<file path="config.mk">
export PLATFORM = ihp-sg13g2
export DESIGN_NAME = pe_mac_pipe
export DESIGN_NICKNAME = d
export VERILOG_FILES = /design/src/rtl/pe_pkg.sv /design/src/rtl/pe_mult_stage.sv /design/src/rtl/pe_mac_pipe.sv
export SDC_FILE = /design/constraint.sdc
export NUM_CORES = 2
export LEC_CHECK = 0
export BUFFER_PORTS_ARGS = -buffer_cell sg13g2_buf_2
export CAP_MARGIN = 20
export CORE_MARGIN = 25
export CORE_UTILIZATION = 50
export CTS_CLUSTER_SIZE = 5
export DETAILED_ROUTE_END_ITERATION = 12
export PLACE_DENSITY = 0.68
export SLEW_MARGIN = 0
export SYNTH_ARGS = -nofsm -noshare
export SYNTH_HDL_FRONTEND = slang
export SYNTH_SLANG_ARGS = --single-unit
</file>
<file path="constraint.sdc">
create_clock -name clk -period 4.9 [get_ports clk]
set_input_delay 0.245 -clock clk [delete_from_list [all_inputs] [get_ports clk]]
set_output_delay 0.245 -clock clk [all_outputs]
set_load 0.03 [all_outputs]
</file>
<file path="src/rtl/pe_pkg.sv">
// Shared types and range helpers for the pipelined MAC processing element.
// Range math is done in a fixed wide signed domain so one helper serves any ACC_W.
package pe_pkg;

    localparam int PE_MAX_W = 128;

    typedef logic signed [PE_MAX_W-1:0] pe_wide_t;

    typedef struct packed {
        logic valid;
        logic first;
        logic last;
    } pe_flags_t;

    localparam pe_wide_t PE_ONE = pe_wide_t'(1);

    function automatic pe_wide_t pe_sat_max(input int acc_w, input logic is_signed);
        return is_signed ? (PE_ONE <<< (acc_w - 1)) - PE_ONE
                         : (PE_ONE <<< acc_w) - PE_ONE;
    endfunction

    function automatic pe_wide_t pe_sat_min(input int acc_w, input logic is_signed);
        return is_signed ? -(PE_ONE <<< (acc_w - 1)) : '0;
    endfunction

    function automatic logic pe_out_of_range(input pe_wide_t v, input int acc_w,
                                             input logic is_signed);
        return (v > pe_sat_max(acc_w, is_signed)) || (v < pe_sat_min(acc_w, is_signed));
    endfunction

endpackage

</file>
<file path="src/rtl/pe_mult_stage.sv">
// Operand/flag register stage (S1) followed by the full-width product register (S2).
// S1 outputs double as the systolic forwarding ports.
module pe_mult_stage
    import pe_pkg::*;
#(
    parameter int DATA_W = 32,
    parameter int SIGNED = 0
) (
    input  logic                  clk,
    input  logic                  rst,
    input  logic                  in_valid,
    input  logic                  in_first,
    input  logic                  in_last,
    input  logic [DATA_W-1:0]     a,
    input  logic [DATA_W-1:0]     b,
    output logic [DATA_W-1:0]     a_out,
    output logic [DATA_W-1:0]     b_out,
    output logic                  fwd_valid,
    output pe_flags_t             s2_flags,
    output logic [2*DATA_W-1:0]   s2_prod
);

    localparam int PW = 2 * DATA_W;

    logic [DATA_W-1:0] r_a;
    logic [DATA_W-1:0] r_b;
    pe_flags_t         r_s1_flags;
    pe_flags_t         r_s2_flags;
    logic [PW-1:0]     r_s2_prod;
    logic [PW-1:0]     w_a_ext;
    logic [PW-1:0]     w_b_ext;
    logic [PW-1:0]     w_prod;

    // Extending both operands to 2*DATA_W makes the low half of one multiply correct for either mode.
    generate
        if (SIGNED != 0) begin : g_sext
            assign w_a_ext = {{DATA_W{r_a[DATA_W-1]}}, r_a};
            assign w_b_ext = {{DATA_W{r_b[DATA_W-1]}}, r_b};
        end else begin : g_zext
            assign w_a_ext = {{DATA_W{1'b0}}, r_a};
            assign w_b_ext = {{DATA_W{1'b0}}, r_b};
        end
    endgenerate

    assign w_prod = w_a_ext * w_b_ext;

    always_ff @(posedge clk) begin
        if (rst) begin
            r_a        <= '0;
            r_b        <= '0;
            r_s1_flags <= '0;
            r_s2_flags <= '0;
            r_s2_prod  <= '0;
        end else begin
            r_a        <= a;
            r_b        <= b;
            r_s1_flags <= '{valid: in_valid, first: in_first, last: in_last};
            r_s2_flags <= r_s1_flags;
            r_s2_prod  <= w_prod;
        end
    end

    assign a_out     = r_a;
    assign b_out     = r_b;
    assign fwd_valid = r_s1_flags.valid;
    assign s2_flags  = r_s2_flags;
    assign s2_prod   = r_s2_prod;

endmodule

</file>
<file path="src/rtl/pe_mac_pipe.sv">
// Pipelined multiply-accumulate PE: multiplier stages plus the S3 accumulator with
// optional saturation, sticky per-frame overflow and a result-valid pulse.
module pe_mac_pipe
    import pe_pkg::*;
#(
    parameter int DATA_W   = 32,
    parameter int ACC_W    = 32,
    parameter int SIGNED   = 0,
    parameter int SATURATE = 0
) (
    input  logic              clk,
    input  logic              rst,
    input  logic              in_valid,
    input  logic              in_first,
    input  logic              in_last,
    input  logic [DATA_W-1:0] a,
    input  logic [DATA_W-1:0] b,
    output logic [DATA_W-1:0] a_out,
    output logic [DATA_W-1:0] b_out,
    output logic              fwd_valid,
    output logic [ACC_W-1:0]  c,
    output logic              out_valid,
    output logic              overflow
);

    localparam int   PW        = 2 * DATA_W;
    localparam logic IS_SIGNED = (SIGNED != 0);

    pe_flags_t        w_s2_flags;
    logic [PW-1:0]    w_s2_prod;
    pe_wide_t         w_prod_ext;
    pe_wide_t         w_acc_ext;
    pe_wide_t         w_base;
    pe_wide_t         w_sum;
    logic             w_prod_ovf;
    logic             w_sum_ovf;
    logic             w_ovf;
    logic             w_sat_high;
    logic [ACC_W-1:0] w_acc_next;
    logic [ACC_W-1:0] r_acc;
    logic             r_ovf;
    logic             r_out_valid;

    pe_mult_stage #(
        .DATA_W (DATA_W),
        .SIGNED (SIGNED)
    ) u_mult (
        .clk       (clk),
        .rst       (rst),
        .in_valid  (in_valid),
        .in_first  (in_first),
        .in_last   (in_last),
        .a         (a),
        .b         (b),
        .a_out     (a_out),
        .b_out     (b_out),
        .fwd_valid (fwd_valid),
        .s2_flags  (w_s2_flags),
        .s2_prod   (w_s2_prod)
    );

    generate
        if (IS_SIGNED) begin : g_sext
            assign w_prod_ext = {{(PE_MAX_W-PW){w_s2_prod[PW-1]}}, w_s2_prod};
            assign w_acc_ext  = {{(PE_MAX_W-ACC_W){r_acc[ACC_W-1]}}, r_acc};
        end else begin : g_zext
            assign w_prod_ext = {{(PE_MAX_W-PW){1'b0}}, w_s2_prod};
            assign w_acc_ext  = {{(PE_MAX_W-ACC_W){1'b0}}, r_acc};
        end
    endgenerate

    // Exact wide sum; a product that alone exceeds ACC_W counts as overflow even if the sum lands in range.
    assign w_base     = w_s2_flags.first ? '0 : w_acc_ext;
    assign w_sum      = w_base + w_prod_ext;
    assign w_prod_ovf = pe_out_of_range(w_prod_ext, ACC_W, IS_SIGNED);
    assign w_sum_ovf  = pe_out_of_range(w_sum, ACC_W, IS_SIGNED);
    assign w_ovf      = w_prod_ovf | w_sum_ovf;
    assign w_sat_high = !IS_SIGNED ||
                        (w_prod_ovf ? !w_prod_ext[PE_MAX_W-1] : !w_sum[PE_MAX_W-1]);

    always_comb begin
        w_acc_next = w_sum[ACC_W-1:0];
        if ((SATURATE != 0) && w_ovf) begin
            w_acc_next = w_sat_high ? ACC_W'(pe_sat_max(ACC_W, IS_SIGNED))
                                    : ACC_W'(pe_sat_min(ACC_W, IS_SIGNED));
        end
    end

    always_ff @(posedge clk) begin
        if (rst) begin
            r_acc       <= '0;
            r_ovf       <= 1'b0;
            r_out_valid <= 1'b0;
        end else begin
            r_out_valid <= w_s2_flags.valid & w_s2_flags.last;
            if (w_s2_flags.valid) begin
                r_acc <= w_acc_next;
                r_ovf <= w_s2_flags.first ? w_ovf : (r_ovf | w_ovf);
            end
        end
    end

    assign c         = r_acc;
    assign overflow  = r_ovf;
    assign out_valid = r_out_valid;

endmodule

</file>
==> flow_summary.ini <==
[outcome]
status = finished with violations
violations = max-fanout violations, negative setup slack

[timing]
hold_violations = 0
setup_viol = 22
tightest_slew_ns = 0.379
drv_fanout = 1
rsz0062_at_grt = yes
maxSlewViolCount = 0
max_freq_ghz = 0.181
setup_ws_ns = -0.630
slew_headroom_pct = 84.9
hold_slack_ns = 0.0774
fin_skew_ns = 0.0148
min_period_ns = 5.53
fin_crit_sh_pct = 113

[clocking]
htree_levels = 5
cts_tree = done
cts_root_buffer = buf_16
insertion_delay_ns = 0.32
cts.path.max_buffers = 3
cts_sinks = 168
cts.clk_slew.worst_paths_ns = 0.04
cts-buffers-inserted = 49

[setup_path]
cpMaxStageDelayCell = o21ai_1
worst_setup_path_start_kind = flip-flop
timing.rr.start = u_mult.a_out[4]$_SDFF_PP0_
worstPathMaxFanout = 7
critical_path_class = flip-flop to flip-flop
worstPathRequired_ns = 5.09
reg2reg_slack_ns = -0.63
r2r_cells = 41
end_kind = flip-flop
path_common_cell = o21ai_1
crit_arrival_ns = 5.72
reg2reg_to = u_mult.s2_prod[60]$_SDFF_PP0_
worstSetupEndpoint = u_mult.s2_prod[60]$_SDFF_PP0_
max_stage_delay_ns = 0.22
crit_start = u_mult.a_out[4]$_SDFF_PP0_

[global_routing]
grt_pass1_vias = 59584
antenna_found_initial = 2
grt_pass1_wl_um = 380000
gr-total-overflow = 0
grt_max_degree = 17
grtUsageTotal_pct = 13.0

[yosys]
yosysSeqAreaShare_pct = 8.56
synthDistinctLibCells = 37
ys_warn_count = 1
synth-main-ff-cell = dfrbpq_1
syn-cell-area_mm2 = 0.0962
ys_seq_elements = 168
synthesis.instances = 8809
synth.avg_cell_area_um2 = 10.9

[detailed_routing]
wl_um = 247000
wl_metal2_um = 119000
highest_layer = Metal5
drt_pass1_iterations = 5
wl_metal4_um = 14700
wl_per_cell_um = 21.5
viasPerCell = 5.57
route.metal3.wl_um = 113000
ant_nets = 0
drc_errors = 0
vias = 64154
drt_iter0_drc = 4267

[floorplanning]
die_h_um = 489
initial_core_util_pct = 50.5
die_w_um = 489
core_area_mm2 = 0.190
tap_cells = 0
num_rows = 115
dieArea_mm2 = 0.239
io_pins = 168

[place]
gp_congestion = 0.516
pre_cts_slack_ns = -0.657
placed_area_mm2 = 0.114
portBuffers = 167
dp_hpwl_um = 209000

[run]
drv_cap = 0

[hold_path]
hp-class = input port to flip-flop

[cells_and_area]
syn_to_final_growth_pct = 24.0
diodes = 0
final_nets = 11576
final_area_mm2 = 0.119
drive_gt1_share_pct = 7.82

[power]
pwr_density_cell_mw_per_mm2 = 126
ir_drop_mv = 9.88
p_leak_uw = 5.09
p_total_uw = 15000
-- cell families (layout without fill, tap and decap cells) --
logic type / after synthesis / count (layout) / share of synthesized area [%]
other: 1 / 168 / 0.00755
AND/OR/NAND/NOR: 3769 / 3769 / 32.2
AO/OA/AOI/OAI: 1727 / 1727 / 17.6
buffers and inverters: 1141 / 3680 / 11.2
multiplexers: 35 / 35 / 0.660
flip-flops: 168 / 168 / 8.56
XOR/XNOR: 1968 / 1968 / 29.7
-- worst min path at each step --
| stage | from | endpoint | slack (ns) | depth (start not counted) |
|---|---|---|---|---|
| after CTS | a[13] | u_mult.a_out[13]$_SDFF_PP0_ | 0.001 | 2 |
| final | b[22] | u_mult.b_out[22]$_SDFF_PP0_ | 0.08 | 2 |
| after detailed placement | u_mult.r_s1_flags[1]$_SDFF_PP0_ | u_mult.s2_flags[1]$_SDFF_PP0_ | 0.26 | 1 |
| after global routing | a[9] | u_mult.a_out[9]$_SDFF_PP0_ | 0.0006 | 2 |
| after floorplan | u_mult.r_s1_flags[0]$_SDFF_PP0_ | u_mult.s2_flags[0]$_SDFF_PP0_ | 0.25 | 1 |
| after global placement | u_mult.s2_flags[0]$_SDFF_PP0_ | out_valid$_SDFF_PP0_ | 0.26 | 1 |
-- routing by layer --
layer / global-route usage, % / up-vias
Metal2: 30.3 / 27907
Metal5: 0.0171 / -
Metal3: 22.0 / 2462
Metal1: - / 33732
Metal4: 0.360 / 53
-- timing repair --
action                                  CTS  global route
endpoints found under the setup margin   23            31
hold endpoints to repair                 24            13
resized for setup                       123            77
pin swaps                               129           170
hold buffers                             24            13
setup buffers                           150            95
-- power breakdown --
group	total [uW]	switching [uW]	internal [uW]
combinational	10500	5690	4850
sequential	2320	122	2190
clock	2120	661	1460
total	15000	6470	8500
-- critical path, delay by kind of cell (launching register included) --
kind	cells	cell delay [ns]
flops	1	0.21
buf+inv	7	0.80
simple gates	7	0.81
xor+xnor	8	1.22
compound gates	19	2.32
-- cell usage after synthesis (19+ instances only) --
cell type | count | area share [%]
and2_1 | 262 | 2.5
xor2_1 | 473 | 7.1
a21o_1 | 154 | 2.0
xnor2_1 | 1495 | 23
inv_1 | 171 | 0.97
or3_1 | 35 | 0.46
dfrbpq_1 | 168 | 8.6
nand2b_1 | 171 | 1.6
nor3_1 | 92 | 0.87
nor4_1 | 28 | 0.32
or2_1 | 248 | 2.3
a22oi_1 | 203 | 2.3
o21ai_1 | 816 | 7.7
nand4_1 | 164 | 1.9
a221oi_1 | 58 | 0.88
buf_4 | 100 | 1.5
buf_2 | 170 | 1.6
buf_8 | 103 | 2.5
a21oi_1 | 484 | 4.6
nor2_1 | 674 | 5.1
nand2_1 | 1624 | 12
and3_1 | 41 | 0.54
nor2b_1 | 239 | 2.3
buf_1 | 594 | 4.5
mux2_1 | 35 | 0.66
nand3b_1 | 19 | 0.25
nand3_1 | 136 | 1.3
-- metrics by stage --
| step | instances | utilization (%) | TNS [ns] |
|---|---|---|---|
| 2_1_floorplan | 8976 | - | 0 |
| 3_3_place_gp | 11188 | 59.7 | -5.50 |
| 3_5_place_dp | 11188 | 59.7 | -9.07 |
| 4_1_cts | 11421 | 62.0 | -4.23 |
| 5_1_grt | 11515 | 62.7 | -17.76 |
| 6_report | 11515 | 62.7 | -7.69 |
-- area by class of cell --
cell class,count,area [um^2]
multi-input combinational,7499,77500
fill,10714,71100
timing repair buffer,3450,29000
sequential,168,8260
clock buffer,51,2240
tie,168,1220
inverter,171,931
clock inverter,8,43.5
-- sequential cells by signal, summed over array words and instances, names as in the netlist --
name,count
u_mult.s2_prod,64
c,32
u_mult.s2_flags,3
overflow,1
out_valid,1
u_mult.r_s1_flags,2
u_mult.fwd_valid,1
u_mult.b_out,32
u_mult.a_out,32
-- layout by cell type, fill, tap and decap left out, types with 10 or more instances in the layout --
cell              n
nand3b_1         19
xor2_1          473
nor2_1          666
xnor2_1        1495
buf_16           54
and4_1           15
a22oi_1         203
nand3_1         136
nand2_1        1610
dfrbpq_2         18
dfrbpq_1        150
nand4_1         164
and3_1           41
o21ai_1         816
or2_1           248
a21oi_1         458
nand2_2          19
buf_1          2674
a21oi_2          37
buf_4            71
a21o_1          153
a221oi_1         58
buf_8           121
or3_1            35
mux2_1           35
nor3_2           10
tiehi           168
nor2b_1         238
buf_2           544
dlygate4sd3_1    37
inv_1           179
and2_1          262
nand2b_1        171
nor4_2           14
nor3_1           84
nor4_1           20
Power figures use the tool's default switching activity.
